File: src/rtl/booth_mul_issuer.sv
// booth_mul_issuer: initiator for a start/done/busy multiplier core.
// Accepts operand triples on a valid/ready stream, issues each one to the
// core as a single-cycle start pulse, waits for done (with timeout) and
// returns products in order through a small result FIFO.
module booth_mul_issuer #(
  parameter int WIDTH          = 16,
  parameter int RESULT_DEPTH   = 2,
  parameter int TIMEOUT_CYCLES = 2000
) (
  input  logic                 clk,
  input  logic                 rst_n,
  input  logic                 in_valid,
  output logic                 in_ready,
  input  logic [WIDTH-1:0]     in_a,
  input  logic [WIDTH-1:0]     in_b,
  input  logic [1:0]           in_mode,
  output logic                 mul_start,
  output logic [WIDTH-1:0]     mul_multiplicand,
  output logic [WIDTH-1:0]     mul_multiplier,
  output logic [1:0]           mul_sign_mode,
  input  logic [2*WIDTH-1:0]   mul_product,
  input  logic                 mul_done,
  input  logic                 mul_busy,
  output logic                 out_valid,
  input  logic                 out_ready,
  output logic [2*WIDTH-1:0]   out_product,
  output logic                 out_err,
  output logic                 timeout_flag
);

  localparam int PW    = 2 * WIDTH;
  localparam int PTR_W = $clog2(RESULT_DEPTH);
  localparam int CNT_W = $clog2(RESULT_DEPTH + 1);
  localparam int TO_W  = $clog2(TIMEOUT_CYCLES + 1);

  typedef enum logic [1:0] {
    IDLE      = 2'd0,
    WAIT_IDLE = 2'd1,
    START     = 2'd2,
    WAIT_DONE = 2'd3
  } state_t;

  state_t            state_reg, state_next;
  logic [TO_W-1:0]   to_cnt_reg, to_cnt_next;

  // Result storage; the head is mirrored into registered output flops.
  logic [PW-1:0]     mem_prod [RESULT_DEPTH];
  logic              mem_err  [RESULT_DEPTH];
  logic [PTR_W-1:0]  wr_ptr_reg, rd_ptr_reg, rd_ptr_next;
  logic [CNT_W-1:0]  count_reg, count_next, remain;

  logic              in_ready_reg, in_ready_next;
  logic              out_valid_reg, out_valid_next;
  logic [PW-1:0]     out_product_reg, out_product_next;
  logic              out_err_reg, out_err_next;

  logic              accept;
  logic              push;
  logic              push_err;
  logic [PW-1:0]     push_prod;
  logic              pop;

  assign in_ready     = in_ready_reg;
  assign out_valid    = out_valid_reg;
  assign out_product  = out_product_reg;
  assign out_err      = out_err_reg;
  assign mul_start    = (state_reg == START);
  assign pop          = out_valid_reg && out_ready;

  // Next-state, timeout counting and FIFO push generation.
  always_comb begin
    state_next  = state_reg;
    to_cnt_next = to_cnt_reg;
    accept      = 1'b0;
    push        = 1'b0;
    push_err    = 1'b0;
    push_prod   = '0;
    case (state_reg)
      IDLE: begin
        if (in_valid && in_ready_reg) begin
          accept     = 1'b1;
          state_next = WAIT_IDLE;
        end
      end
      WAIT_IDLE: begin
        if (!mul_busy) begin
          state_next = START;
        end
      end
      START: begin
        state_next  = WAIT_DONE;
        to_cnt_next = '0;
      end
      WAIT_DONE: begin
        if (mul_done) begin
          push       = 1'b1;
          push_prod  = mul_product;
          state_next = IDLE;
        end else if (to_cnt_reg == TO_W'(TIMEOUT_CYCLES - 1)) begin
          // Abort: an error entry keeps result ordering intact.
          push       = 1'b1;
          push_err   = 1'b1;
          state_next = IDLE;
        end else begin
          to_cnt_next = to_cnt_reg + 1'b1;
        end
      end
      default: state_next = IDLE;
    endcase
  end

  // FIFO occupancy, head selection and input-side readiness.
  always_comb begin
    count_next       = count_reg + CNT_W'(push) - CNT_W'(pop);
    remain           = count_reg - CNT_W'(pop);
    rd_ptr_next      = rd_ptr_reg + PTR_W'(pop);
    out_valid_next   = (count_next != '0);
    out_product_next = out_product_reg;
    out_err_next     = out_err_reg;
    if (count_next != '0) begin
      if (remain == '0) begin
        // Entry being pushed becomes the head straight away.
        out_product_next = push_prod;
        out_err_next     = push_err;
      end else begin
        out_product_next = mem_prod[rd_ptr_next];
        out_err_next     = mem_err[rd_ptr_next];
      end
    end
    // Slot is reserved at accept, so a later push never overflows.
    in_ready_next = (state_next == IDLE) &&
                    (count_next < CNT_W'(RESULT_DEPTH));
  end

  // Result storage write port.
  always_ff @(posedge clk) begin
    if (push) begin
      mem_prod[wr_ptr_reg] <= push_prod;
      mem_err[wr_ptr_reg]  <= push_err;
    end
  end

  // Control state, operand latches, FIFO pointers and output registers.
  always_ff @(posedge clk or negedge rst_n) begin
    if (!rst_n) begin
      state_reg        <= IDLE;
      to_cnt_reg       <= '0;
      wr_ptr_reg       <= '0;
      rd_ptr_reg       <= '0;
      count_reg        <= '0;
      in_ready_reg     <= 1'b0;
      out_valid_reg    <= 1'b0;
      out_product_reg  <= '0;
      out_err_reg      <= 1'b0;
      timeout_flag     <= 1'b0;
      mul_multiplicand <= '0;
      mul_multiplier   <= '0;
      mul_sign_mode    <= '0;
    end else begin
      state_reg       <= state_next;
      to_cnt_reg      <= to_cnt_next;
      count_reg       <= count_next;
      rd_ptr_reg      <= rd_ptr_next;
      in_ready_reg    <= in_ready_next;
      out_valid_reg   <= out_valid_next;
      out_product_reg <= out_product_next;
      out_err_reg     <= out_err_next;
      if (push) begin
        wr_ptr_reg <= wr_ptr_reg + 1'b1;
      end
      if (push && push_err) begin
        timeout_flag <= 1'b1;
      end
      if (accept) begin
        mul_multiplicand <= in_a;
        mul_multiplier   <= in_b;
        mul_sign_mode    <= in_mode;
      end
    end
  end

endmodule

File: config.mk
export PLATFORM = asap7
export DESIGN_NAME = booth_mul_issuer
export DESIGN_NICKNAME = d
export VERILOG_FILES = /design/src/rtl/booth_mul_issuer.sv
export SDC_FILE = /design/constraint.sdc
export NUM_CORES = 1
export LEC_CHECK = 0
export BUFFER_PORTS_ARGS = -buffer_cell BUFx2_ASAP7_75t_R
export CORE_ASPECT_RATIO = 0.6
export CORE_MARGIN = 2
export CORE_UTILIZATION = 60
export CORNER = TC
export DETAILED_ROUTE_END_ITERATION = 8
export PLACE_DENSITY = 0.86
export SLEW_MARGIN = 20
export SYNTH_ARGS = -nofsm -noshare
export SYNTH_HDL_FRONTEND = slang
export SYNTH_SLANG_ARGS = --single-unit
File: constraint.sdc
# times in ps, capacitances in fF
create_clock -name clk -period 1090 [get_ports clk]
set_clock_uncertainty 20 [all_clocks]
set_input_delay 218 -clock clk [delete_from_list [all_inputs] [get_ports clk]]
set_output_delay 218 -clock clk [all_outputs]
set_load 1 [all_outputs]
File: asap7_excerpts/config.mk
# Some lines of asap7/config.mk
# The design's config.mk overrides what is set with ?=.
export DONT_USE_CELLS          = *x1p*_ASAP7* *xp*_ASAP7*
export DONT_USE_CELLS          += SDF* ICG*
export MIN_ROUTING_LAYER       ?= M2
export MIN_CLK_ROUTING_LAYER   ?= M4
export MAX_ROUTING_LAYER       ?= M7
File: asap7_excerpts/tech.lef
# Some lines of asap7/lef/asap7_tech_1x_201209.lef
LAYER M1
  TYPE ROUTING ;
  DIRECTION VERTICAL ;
  PITCH 0.036 ;
  WIDTH 0.018 ;
END M1
LAYER M2
  TYPE ROUTING ;
  DIRECTION HORIZONTAL ;
  WIDTH 0.018 ;
  PITCH 0.045 0.036 ;
END M2
LAYER M3
  TYPE ROUTING ;
  DIRECTION VERTICAL ;
  PITCH 0.036 ;
  WIDTH 0.018 ;
END M3
LAYER M4
  TYPE ROUTING ;
  DIRECTION HORIZONTAL ;
  PITCH 0.048 ;
  WIDTH 0.024 ;
END M4
LAYER M5
  TYPE ROUTING ;
  DIRECTION VERTICAL ;
  PITCH 0.048 ;
  WIDTH 0.024 ;
END M5
LAYER M6
  TYPE ROUTING ;
  DIRECTION HORIZONTAL ;
  PITCH 0.064 ;
  WIDTH 0.032 ;
END M6
LAYER M7
  TYPE ROUTING ;
  DIRECTION VERTICAL ;
  PITCH 0.064 ;
  WIDTH 0.032 ;
  TYPE ROUTING ;
  DIRECTION VERTICAL ;
END M7
# Some lines of asap7/lef/asap7sc7p5t_28_R_1x_220121a.lef
SITE asap7sc7p5t
  CLASS CORE ;
  SIZE 0.054 BY 0.270 ;
END asap7sc7p5t
File: asap7_excerpts/setRC.tcl
# Some lines of asap7/setRC.tcl
# Resistance in kohm and capacitance in fF, per um of wire. Final timing uses extracted values instead.
set_layer_rc -layer M2 -resistance 4.62311E-02 -capacitance 1.84542E-01
set_layer_rc -layer M3 -resistance 3.63251E-02 -capacitance 1.53955E-01
set_layer_rc -layer M4 -resistance 2.03083E-02 -capacitance 1.89434E-01
set_layer_rc -layer M5 -resistance 1.93005E-02 -capacitance 1.71593E-01
set_layer_rc -layer M6 -resistance 1.18619E-02 -capacitance 1.76146E-01
set_layer_rc -layer M7 -resistance 1.25311E-02 -capacitance 1.47030E-01
set_wire_rc -signal -resistance 3.23151E-02 -capacitance 1.73323E-01
set_wire_rc -clock -resistance 5.13971E-02 -capacitance 1.44549E-01
File: asap7_excerpts/cells.lib
/* Excerpt of the cell library that the flow read, with its values unchanged. Cells: for some kinds
   of gate, the type with the most total area after synthesis (run 1). Some cells of the worst setup
   path after layout (run 1) are included. Some of that path's arcs have their delay table, in full.
   Of an arc's conditions, only those that set its delay on the path are kept. Units and nominal
   conditions, the same in each file, are given once. Other cells, attributes and tables are
   omitted. */
/* asap7/lib/NLDM/asap7sc7p5t_AO_RVT_TT_nldm_211120.lib.gz */
library (asap7sc7p5t_AO_RVT_TT_nldm_211120) {
  delay_model : table_lookup;
  capacitive_load_unit (1,ff);
  leakage_power_unit : "1pW";
  time_unit : "1ps";
  voltage_unit : "1V";
  nom_temperature : 25;
  nom_voltage : 0.7;
  operating_conditions (PVT_0P7V_25C) {
    process : 1;
    temperature : 25;
    voltage : 0.7;
  }
  lu_table_template (delay_template_7x7_x1) {
    variable_1 : input_net_transition;
    variable_2 : total_output_net_capacitance;
  }
  cell (AO32x1_ASAP7_75t_R) {
    area : 0.11664;
    leakage_power () {
      value : 118.948;
    }
    pin (Y) {
      direction : output;
      function : "(A1 * A2 * A3) + (B1 * B2)";
      max_capacitance : 46.08;
    }
    pin (A1) {
      direction : input;
      capacitance : 0.502399;
    }
    pin (A2) {
      direction : input;
      capacitance : 0.416872;
    }
    pin (A3) {
      direction : input;
      capacitance : 0.465327;
    }
    pin (B1) {
      direction : input;
      capacitance : 0.443051;
    }
    pin (B2) {
      direction : input;
      capacitance : 0.401133;
    }
  }
  cell (AOI21x1_ASAP7_75t_R) {
    area : 0.11664;
    pin (Y) {
      direction : output;
      function : "(!A1 * !B) + (!A2 * !B)";
      max_capacitance : 23.04;
      timing () {
        related_pin : "B";
        timing_sense : negative_unate;
        timing_type : combinational;
        when : "(A1 * !A2)";
        cell_rise (delay_template_7x7_x1) {
          index_1 ("5, 10, 20, 40, 80, 160, 320");
          index_2 ("0.36, 0.72, 1.44, 2.88, 5.76, 11.52, 23.04");
          values ( \
            "8.80199, 10.2761, 13.1697, 18.8431, 30.0584, 52.3643, 96.8933", \
            "10.3047, 11.7541, 14.7002, 20.4118, 31.6265, 53.9589, 98.4339", \
            "13.0771, 14.8806, 17.9231, 23.5692, 34.8207, 57.2122, 101.641", \
            "16.8376, 19.17, 23.2923, 30.0869, 41.5055, 63.7484, 108.211", \
            "21.7051, 24.8988, 30.3837, 39.5375, 54.1464, 77.5279, 121.396", \
            "28.1571, 32.4026, 39.7459, 52.1511, 71.3536, 102.296, 149.052", \
            "36.7224, 42.3474, 52.0501, 68.4358, 94.4841, 135.466, 197.9" \
          );
        }
      }
    }
    pin (A1) {
      direction : input;
      capacitance : 1.11252;
    }
    pin (A2) {
      direction : input;
      capacitance : 0.963289;
    }
    pin (B) {
      direction : input;
      capacitance : 1.13437;
    }
  }
}
/* asap7/lib/NLDM/asap7sc7p5t_INVBUF_RVT_TT_nldm_220122.lib.gz */
library (asap7sc7p5t_INVBUF_RVT_TT_nldm_211120) {
  lu_table_template (delay_template_7x7_x1) {
    variable_1 : input_net_transition;
    variable_2 : total_output_net_capacitance;
  }
  cell (INVx1_ASAP7_75t_R) {
    area : 0.04374;
    leakage_power () {
      value : 51.1588;
    }
    pin (Y) {
      direction : output;
      function : "!A";
      max_capacitance : 46.08;
      timing () {
        related_pin : "A";
        timing_sense : negative_unate;
        timing_type : combinational;
        cell_rise (delay_template_7x7_x1) {
          index_1 ("5, 10, 20, 40, 80, 160, 320");
          index_2 ("0.72, 1.44, 2.88, 5.76, 11.52, 23.04, 46.08");
          values ( \
            "6.90715, 9.84125, 15.5755, 26.9756, 49.6911, 95.0852, 185.841", \
            "8.69936, 11.6159, 17.3129, 28.738, 51.4415, 96.774, 187.526", \
            "11.5932, 15.2686, 21.1646, 32.4575, 55.0418, 100.506, 191.151", \
            "15.6899, 20.6986, 28.2361, 39.9619, 62.513, 107.798, 198.791", \
            "21.0838, 28.1233, 38.7407, 54.3196, 77.9532, 123.03, 213.516", \
            "28.5652, 38.3047, 53.061, 74.7708, 106.1, 154.007, 243.749", \
            "38.8422, 52.0426, 72.259, 102.852, 146.785, 210.057, 305.864" \
          );
        }
      }
    }
    pin (A) {
      direction : input;
      capacitance : 0.619928;
    }
  }
}
/* asap7/lib/NLDM/asap7sc7p5t_OA_RVT_TT_nldm_211120.lib.gz */
library (asap7sc7p5t_OA_RVT_TT_nldm_211120) {
  lu_table_template (delay_template_7x7_x1) {
    variable_1 : input_net_transition;
    variable_2 : total_output_net_capacitance;
  }
  cell (OA211x2_ASAP7_75t_R) {
    area : 0.11664;
    leakage_power () {
      value : 158.446;
    }
    pin (Y) {
      direction : output;
      function : "(A1 * B * C) + (A2 * B * C)";
      max_capacitance : 92.16;
      timing () {
        related_pin : "C";
        timing_sense : positive_unate;
        timing_type : combinational;
        when : "(A1 * A2 * B)";
        cell_fall (delay_template_7x7_x1) {
          index_1 ("5, 10, 20, 40, 80, 160, 320");
          index_2 ("1.44, 2.88, 5.76, 11.52, 23.04, 46.08, 92.16");
          values ( \
            "37.0058, 41.0607, 47.5157, 58.1901, 77.7215, 115.512, 190.652", \
            "38.6479, 42.7264, 49.1665, 59.8445, 79.4002, 117.215, 192.336", \
            "42.104, 46.1781, 52.5883, 63.3702, 82.926, 120.724, 195.861", \
            "49.774, 53.8421, 60.2916, 71.0875, 90.6308, 128.458, 203.58", \
            "64.0913, 68.2256, 74.6866, 85.4773, 104.973, 142.811, 217.838", \
            "86.499, 91.0953, 98.195, 109.334, 129.061, 166.855, 241.953", \
            "118.42, 123.889, 131.769, 143.737, 163.894, 201.632, 276.585" \
          );
        }
      }
    }
    pin (A1) {
      direction : input;
      capacitance : 0.488092;
    }
    pin (A2) {
      direction : input;
      capacitance : 0.516908;
    }
    pin (B) {
      direction : input;
      capacitance : 0.393812;
    }
    pin (C) {
      direction : input;
      capacitance : 0.404454;
    }
  }
}
/* asap7/lib/NLDM/asap7sc7p5t_SEQ_RVT_TT_nldm_220123.lib */
library (asap7sc7p5t_SEQ_RVT_TT_nldm_220123) {
  cell (DFFASRHQNx1_ASAP7_75t_R) {
    area : 0.37908;
    leakage_power () {
      value : 288.555;
    }
    pin (QN) {
      direction : output;
      function : "IQN";
      max_capacitance : 46.08;
    }
    pin (CLK) {
      direction : input;
      capacitance : 0.462899;
    }
    pin (D) {
      direction : input;
      capacitance : 0.561679;
    }
    pin (RESETN) {
      direction : input;
      capacitance : 0.73979;
    }
    pin (SETN) {
      direction : input;
      capacitance : 1.07945;
    }
    ff (IQN,IQNN) {
      clear : "!SETN";
      clocked_on : "CLK";
      next_state : "!D";
      preset : "!RESETN";
    }
  }
}
**After elaboration in Yosys (flattened, before gate mapping)**

Memories as Yosys holds them, arrays and structs flattened.
Cells that the tools add are included.

- Register bits: 87
- Bits in writable memories: 66
- Input bits: 72
- Output and inout port bits: 71
- Memories kept: 2

Memory list:

| name | words | width | read ports | clocked after memory_dff | write ports | line | text |
|---|---|---|---|---|---|---|---|
| mem_prod | 2 | 32 | 1 | 0 | 1 | 47 | `logic [PW-1:0] mem_prod [RESULT_DEPTH];` |
| mem_err | 2 | 1 | 1 | 0 | 1 | 48 | `logic mem_err [RESULT_DEPTH];` |

- Add/sub/neg operators: 6
- Magnitude comparators: 1
- Equal/unequal tests: 6
- Muxes and demuxes: 21
- Reductions and logical operators: 10

Operators by type and width:

| kind | count |
|---|---|
| $mux W32 | 3 |
| $mux W11 | 2 |
| $pmux W11 S2 | 1 |
| $add A11 B1 Y11 const B | 1 |
| $eq A11 B11 Y1 const B | 1 |
| $mux W1 | 10 |
| $mux W2 | 4 |
| $pmux W2 S4 | 1 |
| $logic_not A2 Y1 | 3 |
| $eq A2 B2 Y1 const B | 2 |
| $logic_and A1 B1 Y1 | 4 |
| $ne A2 B2 Y1 const B | 2 |
| $reduce_bool A2 Y1 | 2 |
| $sub A2 B1 Y2 | 2 |
| $reduce_and A3 Y1 | 1 |
| $add A2 B1 Y2 | 1 |
| $eq A2 B1 Y1 const B | 1 |
| $lt A2 B2 Y1 const B | 1 |
| $add A1 B1 Y1 | 1 |
| $add A1 B1 Y1 const B | 1 |

**Depth between registers and ports, before layout**

Gate-level depths: netlist (run 1).

- Depth in word-level cells: 8
- Mapped depth: 12
- Mapped depth without buffers: 8

**Least setup slack after synthesis (run 1)**

Ideal clock, no wire load.

- Path type: input to register
- Start point: input port out_ready
- End point: register out_product_reg[10], in the netlist out_product[10]
- Data arrival time: 438.8 ps
- Setup slack: 605.4 ps
- Stages: 10
- Buffers on the path: 2
- Path through: INVx1 -> OR4x1 -> AND2x2 -> NOR2x1 -> AO21x1 -> BUFx6f -> INVx4 -> BUFx6f -> OA211x2 -> AOI21x1

- Word-level cells in the longest chain between the ends: 4
- Elaborated cells between the ends (all ways): 8
- Classes of those cells: add/sub (3); mux (1); reduce/logical (3); memory (1)

RTL lines:

| element | line | text |
|---|---|---|
| start: declaration | 25 | `input logic out_ready,` |
| $logic_and A1 B1 Y1 (*) | 68 | `assign pop = out_valid_reg && out_ready;` |
| $sub A2 B1 Y2 / $add A1 B1 Y1 (equally long branches) | 115, 116 |  |
| $logic_not A2 Y1 / $mem_v2 Z2 W32 (equally long branches) | -- |  |
| $mux W32 | 121 | `if (remain == '0) begin` |
| end signal: assignment | 166 | `out_product_reg <= out_product_next;` |
| end: declaration | 54 | `logic [PW-1:0] out_product_reg, out_product_next;` |

Every way passes the cells marked *; elsewhere a longest branch is shown, timed or not.
A chain may end at the register's enable or synchronous reset.

**Worst setup path after layout (run 1)**

- Start point: input port mul_done
- End point: register out_product_reg[22], in the netlist out_product[22]

- Word-level cells in the longest chain between the ends: 5
- Elaborated cells between the ends (all ways): 8
- Classes of those cells: add/sub (2); mux (5); reduce/logical (1)

RTL lines:

| element | line | text |
|---|---|---|
| start: declaration | 22 | `input logic mul_done,` |
| $mux W1 | 95 | `if (mul_done) begin` |
| $mux W1 | 78 | `case (state_reg)` |
| $add A2 B1 Y2 | 114 | `count_next = count_reg + CNT_W'(push) - CNT_W'(pop);` |
| $sub A2 B1 Y2 | 114 |  |
| $reduce_bool A2 Y1 | 120 | `if (count_next != '0) begin` |

Several ways; a longest one is shown, not always the timed one.

**Cells and area after synthesis (run 1), for the excerpt's cell types**

Instances and area:

| cell | count | area of all instances (µm²) |
|---|---|---|
| DFFASRHQNx1 | 87 | 32.980 |
| INVx1 | 179 | 7.829 |
| AO32x1 | 64 | 7.465 |
| OA211x2 | 35 | 4.082 |
| AOI21x1 | 34 | 3.966 |
| other types (22) | 377 | 47.268 |
| all cells | 776 | 103.591 |

**Worst setup path after layout (run 1), arc by arc**

Extracted parasitics: loads include the wires, and delays are computed at the effective capacitance, not at the whole load.

- Path type: input to register
- Arrival at the input port: 218.0 ps

Arcs:

| cell | pins | edge in and out | wire delay to the input (ps) | input slew (ps) | output load (fF) | arc delay (ps) | arrival at the output (ps) |
|---|---|---|---|---|---|---|---|
| BUFx2 | A -> Y | fall -> fall | 0.1 | 0.2 | 1.33 | 16.6 | 234.7 |
| INVx1 | A -> Y | fall -> rise | 0.1 | 9.2 | 1.59 | 11.9 | 246.6 |
| OR2x2 | A -> Y | rise -> rise | 0.1 | 16.9 | 25.87 | 68.8 | 315.5 |
| OAI21x1 | B -> Y | rise -> fall | 0.6 | 126.8 | 10.87 | 73.5 | 389.6 |
| NOR2x1 | A -> Y | fall -> rise | 0.6 | 97.5 | 0.61 | 20.9 | 411.1 |
| AO21x2 | B -> Y | rise -> rise | 0.0 | 26.7 | 40.54 | 94.5 | 505.6 |
| INVx4 | A -> Y | rise -> fall | 13.1 | 201.1 | 20.28 | 60.7 | 579.4 |
| OA211x2 | C -> Y | fall -> fall | 4.7 | 88.2 | 1.66 | 66.9 | 651.1 |
| AOI21x1 | B -> Y | fall -> rise | 0.3 | 18.3 | 0.95 | 15.3 | 666.7 |

- Data arrival time: 666.8 ps
- Required time: 1121.5 ps
- Setup slack: 454.7 ps

==> metrics.cfg, run 1 <==
[power_and_ir_drop]
p_leak_nw = 84.3
vdd_ir_drop_max_uv = 2630
powerDensity_nw_per_um2 = 7730

[layout]
multi_input_area_um2 = 38.5
fillers = 854
largest_register_ffs = 64
drive_above_1_share_pct = 25.1
num_antenna_cells = 0
fin_nets = 1047
syn_to_final_growth_pct = 18.6
seq_area_um2 = 52.2
final_core_util_pct = 72.8
instances_no_fill = 1062

[sta]
rsz0062_at_grt = no
worstMarginPinSlew_ps = 245
slew_headroom_pct = 23.5
fin_crit_ps = 635
min_period_over_period_pct = 58.3
timing.hold.ws_ps = 32.9
setup_tns_ps = 0
setup_viol = 0
hold_violations = 0
drv_slew = 0
max_freq_ghz = 1.57

[worst_setup_path]
cp-start-kind = input pin
rrSetupSlack_ps = 499
rr_worst_depth = 8
worstSetupPathType = input pin to register
cp_data_required_time_ps = 1121
reg2reg_to = out_product[22]
end_kind = register
critPathArrivalTime_ps = 667
cp_max_fo = 34
reg2reg_from = state_reg[1]

[yosys]
postSynthAreaPerCell_um2 = 0.133
yosysSeqAreaShare_pct = 50.4
synth_top_area_share_pct = 31.8
synth_top_area_cell = DFFASRHQNx1
synth_area_um2 = 104
synthFlopType = DFFASRHQNx1
ys_ff_latch = 153
netlist_top_cells_area = DFFASRHQNx1, DFFHQNx1, INVx1
yosysWarnings = 1
synthTopCellsByCount = INVx1, DFFASRHQNx1, AO21x1
synthArstFlopShare_pct = 56.9
synthCells = 776
yosys.cell_types.count = 27
yosysMostFrequentCell = INVx1

[clock_network]
cts-htree-levels = 4
ctsResizeCount = 0
cts_setup_buffers = 0
cts.path.max_buffers = 2
clk_latency_ps = 83
hold_buffers = 0
cts.sinks = 153
cts_tree = done
cts_made_buffers = 17
clk_pin_slew_worst_paths_ps = 15
cts.root.buffer_cell = BUFx4

[drt]
drc_errors = 0
drt-total-wl_mm = 2.32
routed_via_density = 7.31
ant_nets = 0
vias = 7761
wl_per_cell_um = 2.18
dr.pass1.iters = 4
drt-initial-drc-count = 271

[die]
rows = 37
dieWidth_um = 21.0
coreArea_um2 = 169
die_h_um = 14.2
start_util_pct = 61.4
die_area_um2 = 297
io-pin-count = 143

[min_path]
hp-start = mem_err[1]
min_path_type = register to register
hold-path-cell-count = 1
worstHoldEndpoint = mem_err[1]

[grt]
grt_pass1_vias = 6734
grt_overflow = 0
grt_pass1_wl_mm = 3.54
gr-usage-all-layers_pct = 9.21
grt_max_degree = 74

[placed_design]
place_hpwl_mm = 1.60
portBuffers = 142
place_inst = 1026
gp_congestion = 0.575

[run]
cap_violations = 0

[outcome]
status = finished, final reports clean

kinds of logic after synthesis:
| kind of cell | share of synthesized area (%) |
|---|---|
| compound gates | 24.6 |
| xor+xnor | 0.619 |
| buf+inv | 12.4 |
| flops | 50.4 |
| other cells | 0.0422 |
| simple gates | 12.0 |
final cells by class:
type                    instances  area share (%)
clock buffers                  22            3.93
clock inverters                10           0.938
inverters                     180            6.44
multi-input cells             382            31.4
flip-flops and latches        153            42.5
well taps                      74            1.76
tie cells                      87            3.10
repair buffers                154            9.96
critical path, cell delays in order:
cell     delay [ps]
BUFx2            17
INVx1            12
OR2x2            69
OAI21x1          74
NOR2x1           21
AO21x2           94
INVx4            61
OA211x2          67
AOI21x1          15
per-stage QoR:
step	total power, W	setup WS [ps]	instance area [um2]
floorplan	0.000710	605	107
global placement	0.000771	393	115
detailed placement	0.000783	391	116
CTS	0.000947	467	122
global route	0.000983	447	123
finish	0.000950	455	123
power by group:
group	leakage, nW	switching [W]	internal [W]
clock	8.46	0.0000688	0.0000982
sequential	30.3	0.0000596	0.000299
combinational	45.6	0.000211	0.000213
total	84.3	0.000339	0.000610
worst max path at each step:
stage	from	to	slack, ps	cells after the start
after floorplan	out_ready	out_product[10]	605	10
after global placement	mul_done	out_product[4]	393	9
after detailed placement	mul_done	out_product[6]	391	9
after CTS	mul_done	out_product[6]	467	9
after global routing	mul_done	out_product[22]	447	9
final	mul_done	out_product[22]	455	9
cells in the final DEF, fill, tap and decap left out:
| cell | synthesis | layout |
|---|---|---|
| BUFx16f | 0 | 2 |
| OR2x2 | 8 | 8 |
| NOR2x1 | 40 | 40 |
| OAI22x1 | 3 | 3 |
| AO32x1 | 64 | 64 |
| XNOR2x2 | 4 | 4 |
| INVx3 | 0 | 4 |
| BUFx3 | 2 | 5 |
| BUFx10 | 0 | 16 |
| AO22x1 | 2 | 2 |
| TIEHIx1 | 1 | 87 |
| INVx4 | 1 | 1 |
| OAI21x1 | 12 | 12 |
| OA211x2 | 35 | 35 |
| AO21x2 | 0 | 1 |
| AND4x1 | 1 | 1 |
| BUFx24 | 0 | 3 |
| CKINVDCx5p33 | 0 | 1 |
| DFFASRHQNx1 | 87 | 87 |
| AND2x2 | 3 | 3 |
| BUFx2 | 53 | 143 |
| AOI21x1 | 34 | 34 |
| INVx5 | 0 | 3 |
| OR4x1 | 6 | 6 |
| OA21x2 | 10 | 10 |
| BUFx4 | 0 | 1 |
| AND3x1 | 34 | 34 |
| OR3x1 | 38 | 38 |
| DFFHQNx1 | 66 | 66 |
| INVx1 | 179 | 179 |
| NOR3x1 | 1 | 1 |
| INVx6 | 0 | 2 |
| BUFx6f | 4 | 6 |
| AO21x1 | 78 | 77 |
| NAND2x1 | 9 | 9 |
layer usage:
| layer | part of all wire (%) | wire (um) | up-vias | global-route usage [%] |
|---|---|---|---|---|
| M1 | - | - | 2902 | - |
| M2 | 37 | 859 | 4060 | 24.2 |
| M3 | 42 | 973 | 717 | 16.0 |
| M4 | 17 | 405 | 82 | 2.99 |
| M5 | 3.4 | 78 | 0 | 2.18 |
| M6 | 0 | 0 | 0 | 0 |
| M7 | 0 | 0 | - | 0 |
Power figures use the tool's default switching activity.
==> inputs of run 2 (changes only) <==
--- a/config.mk
+++ b/config.mk
@@ -8,10 +8,10 @@
 export BUFFER_PORTS_ARGS = -buffer_cell BUFx2_ASAP7_75t_R
 export CORE_ASPECT_RATIO = 0.6
 export CORE_MARGIN = 2
-export CORE_UTILIZATION = 60
+export CORE_UTILIZATION = 51
 export CORNER = TC
 export DETAILED_ROUTE_END_ITERATION = 8
-export PLACE_DENSITY = 0.86
+export PLACE_DENSITY = 0.78
 export SLEW_MARGIN = 20
 export SYNTH_ARGS = -nofsm -noshare
 export SYNTH_HDL_FRONTEND = slang
==> constraint.sdc (replaced) <==
# times in ps, capacitances in fF
create_clock -name clk -period 550 [get_ports clk]
set_clock_uncertainty 20 [all_clocks]
set_input_delay 110 -clock clk [delete_from_list [all_inputs] [get_ports clk]]
set_output_delay 110 -clock clk [all_outputs]
set_load 1 [all_outputs]
==> run 2 against run 1 <==
Net effect:
- flip-flop and latch count did not move
- sequential power rose by 99%
- core utilization fell by 11 points
- sequential share of layout area rose by 0.48 points
==> metrics.cfg, run 2 (synthesis gave the netlist of run 1 again) <==
[worst_setup_path]
path_cells = OR4x1 -> OR2x2 -> OAI21x1 -> NAND2x1 -> AO32x1
slowest_stage = NAND2x1
max_stage_delay_ps = 95
critPathArrivalTime_ps = 504
rrSetupSlack_ps = 104
rr_worst_depth = 5
reg2reg_from = to_cnt_reg[0]
end_kind = register
cp-start-kind = register
reg2reg_to = mem_prod[1][16]
cp_max_fo = 33
worstSetupPathType = register to register
cp_data_required_time_ps = 608

[sta]
drv_slew = 0
rsz0062_at_grt = no
setup_tns_ps = 0
min_period_over_period_pct = 81.1
fin_crit_ps = 446
max_freq_ghz = 2.24
hold_violations = 0
setup_viol = 0
worstMarginPinSlew_ps = 225
slew_headroom_pct = 29.6

[clock_network]
cts_made_buffers = 17
ctsResizeCount = 0
cts-htree-levels = 4
cts.root.buffer_cell = BUFx4
clk_pin_slew_worst_paths_ps = 18
hold_buffers = 0
cts.sinks = 153
cts.path.max_buffers = 2
cts_setup_buffers = 0
cts_tree = done
clk_latency_ps = 85

[grt]
grt_overflow = 0
grt_pass1_wl_mm = 3.63
grt_pass1_vias = 6563
grt_max_degree = 69
gr-usage-all-layers_pct = 8.28

[layout]
fillers = 1073
final_common_cell = INVx1
final_cell_mix = INVx1, BUFx2, DFFASRHQNx1, TIEHIx1, AO21x1
final_area_um2 = 121
final_core_util_pct = 61.4
drive_above_1_share_pct = 25.0
num_antenna_cells = 0
syn_to_final_growth_pct = 17.3
largest_register_ffs = 64
fin_nets = 1046

[min_path]
min_path_type = input pin to register
worstHoldEndpoint = mul_multiplicand[7]
hold-path-cell-count = 2
hp-start = in_a[7]

[die]
start_util_pct = 52.4
die_area_um2 = 337
coreArea_um2 = 198
rows = 40
io-pin-count = 143
die_h_um = 15.0
dieWidth_um = 22.4

[outcome]
status = finished, final reports clean

[power_and_ir_drop]
powerDensity_nw_per_um2 = 15000
vdd_ir_drop_max_uv = 4400
total_power_w = 0.00183
p_leak_nw = 81.3

[drt]
routed_via_density = 7.24
drc_errors = 0
ant_nets = 0
wl_per_cell_um = 2.21
wl_m2_um = 960
vias = 7730
dr.pass1.iters = 4
drt-initial-drc-count = 193
dr_wl_m4_um = 301
dr_wl_m3_mm = 1.00
drt-total-wl_mm = 2.36

[placed_design]
gp_congestion = 0.574
place_hpwl_mm = 1.63
dpl_cell_area_um2 = 116
portBuffers = 142

[run]
cap_violations = 0

run 2: cell count changes in the layout (fill, tap and decap cells not counted), sizes merged:
| cell | change |
|---|---|
| BUF | -5 |
| CKINVDC | +1 |
| INV | +3 |
run 2: layer usage:
| metal | up-vias | share of wire [%] | global-route usage [%] |
|---|---|---|---|
| M6 | 0 | 0 | 0 |
| M4 | 97 | 13 | 2.88 |
| M7 | - | 0 | 0 |
| M2 | 4111 | 41 | 21.2 |
| M5 | 0 | 4.1 | 2.41 |
| M3 | 622 | 42 | 14.3 |
| M1 | 2900 | - | - |
run 2: worst max path at each step:
stage | slack [ps] | cells past startpoint | from | end
finish | 104 | 5 | to_cnt_reg[0] | mem_prod[1][16]
global route | 86 | 7 | to_cnt_reg[0] | out_product[18]
CTS | 111 | 7 | to_cnt_reg[0] | out_product[27]
detailed placement | 105 | 8 | out_ready | out_product[27]
global placement | 108 | 8 | out_ready | out_product[19]
floorplan | 173 | 10 | out_ready | out_product[10]
run 2: worst max-delay path: cells and delay by family (launching register included):
family	cells	cell delay, ps
AO/OA/AOI/OAI	2	121
flip-flops	1	85
AND/OR/NAND/NOR	3	194
run 2: power breakdown:
part	internal (W)	leakage (nW)	total (W)	switching (W)
Clock	0.000144	6.85	0.000288	0.000145
Sequential	0.000592	30.3	0.000711	0.000119
Combinational	0.000417	44.1	0.000828	0.000411
Total	0.00115	81.3	0.00183	0.000675
run 2: per-stage QoR:
step                setup WS, ps  hold slack (ps)  instances
detailed placement           105             32.1       1035
global placement             108             31.8       1035
CTS                          111             22.1       1067
global route                85.7             19.0       1067
finish                       104             24.3       1067
floorplan                    173             29.6        862
run 2: area by class of cell:
class / instances / area [um2] / area share (%)
inverters: 180 / 7.92 / 6.52
multi-input cells: 382 / 38.5 / 31.7
tie cells: 87 / 3.81 / 3.13
clock buffers: 18 / 3.44 / 2.83
clock inverters: 14 / 1.84 / 1.51
flip-flops and latches: 153 / 52.2 / 43.0
repair buffers: 153 / 11.4 / 9.37
well taps: 80 / 2.33 / 1.92
==> inputs of run 3 (changes only) <==
==> constraint.sdc (replaced) <==
# times in ps, capacitances in fF
create_clock -name clk -period 360 [get_ports clk]
set_clock_uncertainty 20 [all_clocks]
set_input_delay 72 -clock clk [delete_from_list [all_inputs] [get_ports clk]]
set_output_delay 72 -clock clk [all_outputs]
set_load 1 [all_outputs]
==> run 3 against run 2 <==
Net effect:
- clock-buffer cell count up 10
- die area is the same
- hold slack worse by 19 ps
- fmax up 31%
==> metrics.cfg, run 3 (synthesis gave the netlist of run 1 again) <==
[outcome]
status = finished, final reports clean

[sta]
hold_violations = 0
rsz0062_at_grt = no
setup_viol = 0
drv_slew = 0
fin_ws_ps = 19.1
fin_crit_ps = 341
slew_headroom_pct = 52.8
worstMarginPinSlew_ps = 151
min_period_over_period_pct = 94.7
setup_tns_ps = 0
max_freq_ghz = 2.93

[grt]
grt_pass1_vias = 7161
grt_pass1_wl_mm = 3.93
grt_overflow = 0
grt_max_degree = 69
gr-usage-all-layers_pct = 8.89

[worst_setup_path]
cp-start-kind = register
rrSetupSlack_ps = 19
reg2reg_to = out_product[19]
cpMostUsedCell = OR4x1
worstSetupPathType = register to register
reg2reg_from = to_cnt_reg[9]
max_stage_delay_ps = 60
critPathArrivalTime_ps = 382
slowest_stage = DFFASRHQNx1
path_cells = OR4x1 -> OR4x1 -> OAI21x1 -> AO21x2 -> INVx4 -> OA211x2 -> AOI21x1
cp_data_required_time_ps = 401
rr_worst_depth = 7
cp.buffers_inverters = 1
cp_max_fo = 34
cp_top_family = compound AO/OA/AOI/OAI gates
end_kind = register
critPathLaunch = to_cnt_reg[9]

[drt]
drt-initial-drc-count = 314
vias = 8134
dr_wl_m4_um = 346
wl_per_cell_um = 2.14
drc_errors = 0
drt-total-wl_mm = 2.48
dr_wl_m3_mm = 1.07
dr.pass1.iters = 4
routed_via_density = 7.02
wl_m2_um = 998
ant_nets = 0

[run]
cap_violations = 0

[clock_network]
cts-htree-levels = 4
cts.sinks = 153
clk_latency_ps = 85
cts_setup_buffers = 0
clk_pin_slew_worst_paths_ps = 17
cts.path.max_buffers = 2
cts_made_buffers = 17
cts.root.buffer_cell = BUFx4
cts_tree = done

[placed_design]
place_ws_ps = 15.5
place_inst = 1055
portBuffers = 142
place_hpwl_mm = 1.64
gp_congestion = 0.574

[power_and_ir_drop]
p_leak_nw = 91.1
p_int_w = 0.00189
power_frac_seq_pct = 36.8
p_clk_share_pct = 16.9
power_frac_comb_pct = 46.3
power.switching_w = 0.00102
vdd_ir_drop_max_uv = 7240
p_sw_share_pct = 35.2
powerDensity_nw_per_um2 = 22500

[min_path]
min_path_type = input pin to register
hold-path-cell-count = 3
hp-start = in_a[9]
worstHoldEndpoint = mul_multiplicand[9]

[die]
coreArea_um2 = 198
start_util_pct = 52.4
rows = 40
dieWidth_um = 22.4
die_area_um2 = 337
die_h_um = 15.0
io-pin-count = 143

[layout]
final_common_cell = BUFx2
instances_no_fill = 1158
largest_register_ffs = 64
num_antenna_cells = 0
fin_nets = 1137
fillers = 1006
syn_to_final_growth_pct = 24.6
final_cell_mix = BUFx2, INVx1, DFFASRHQNx1, TIEHIx1, AO21x1
drive_above_1_share_pct = 31.4

run 3: changes by cell type in the layout (fill, tap and decap cells not counted), sizes merged:
| cell | change |
|---|---|
| CKINVDC | -2 |
| INV | -8 |
| BUF | +101 |
run 3: worst min-delay path: stages:
cell and delay, ps:
BUFx2 15, BUFx2 17, AO21x1 20
run 3: area by class of cell:
cell class	count	area, um2	share of cell area, %
inverters	180	7.93	6.14
clock buffers	28	5.25	4.07
clock inverters	4	0.292	0.226
repair buffers	244	18.7	14.5
tie cells	87	3.81	2.95
multi-input cells	382	38.5	29.9
flip-flops and latches	153	52.2	40.5
well taps	80	2.33	1.81
run 3: layer usage:
layer / share of wire [%] / vias to the layer above / track usage (%)
M6: 0 / 0 / 0
M3: 43 / 658 / 15.6
M7: 0 / - / 0
M4: 14 / 83 / 2.96
M5: 2.7 / 0 / 1.77
M1: - / 3082 / -
M2: 40 / 4311 / 23.4
run 3: repair_timing:
action / CTS / global route
endpoints found under the hold margin: 129 / 0
hold buffers: 71 / 0
setup endpoints to repair: 0 / 1
resized for setup: 0 / 1
run 3: worst max-delay path by stage:
| stage | end | cells past startpoint |
|---|---|---|
| after detailed placement | out_product[4] | 9 |
| after floorplan | out_product[10] | 10 |
| after global placement | out_product[5] | 9 |
| after global routing | out_product[19] | 7 |
| after CTS | mul_start | 4 |
| final | out_product[19] | 7 |
run 3: power by group through the flow:
stage | clock (W) | combinational (W) | sequential, W
2_1_floorplan | 0 | 0.00108 | 0.00107
3_3_place_gp | 0 | 0.00132 | 0.00108
4_1_cts | 0.000492 | 0.00135 | 0.00107
6_report | 0.000491 | 0.00135 | 0.00107
3_5_place_dp | 0 | 0.00134 | 0.00108
5_1_grt | 0.000508 | 0.00143 | 0.00109
run 3: stage by stage:
stage / util (%) / hold slack (ps) / instance area [um2] / total power (W)
2_1_floorplan: - / 29.6 / 107 / 0.00215
3_3_place_gp: 59.9 / 31.3 / 118 / 0.00240
3_5_place_dp: 59.9 / 32.5 / 118 / 0.00242
4_1_cts: 65.3 / 2.44 / 129 / 0.00291
5_1_grt: 65.3 / 0.00529 / 129 / 0.00302
6_report: 65.3 / 5.03 / 129 / 0.00291
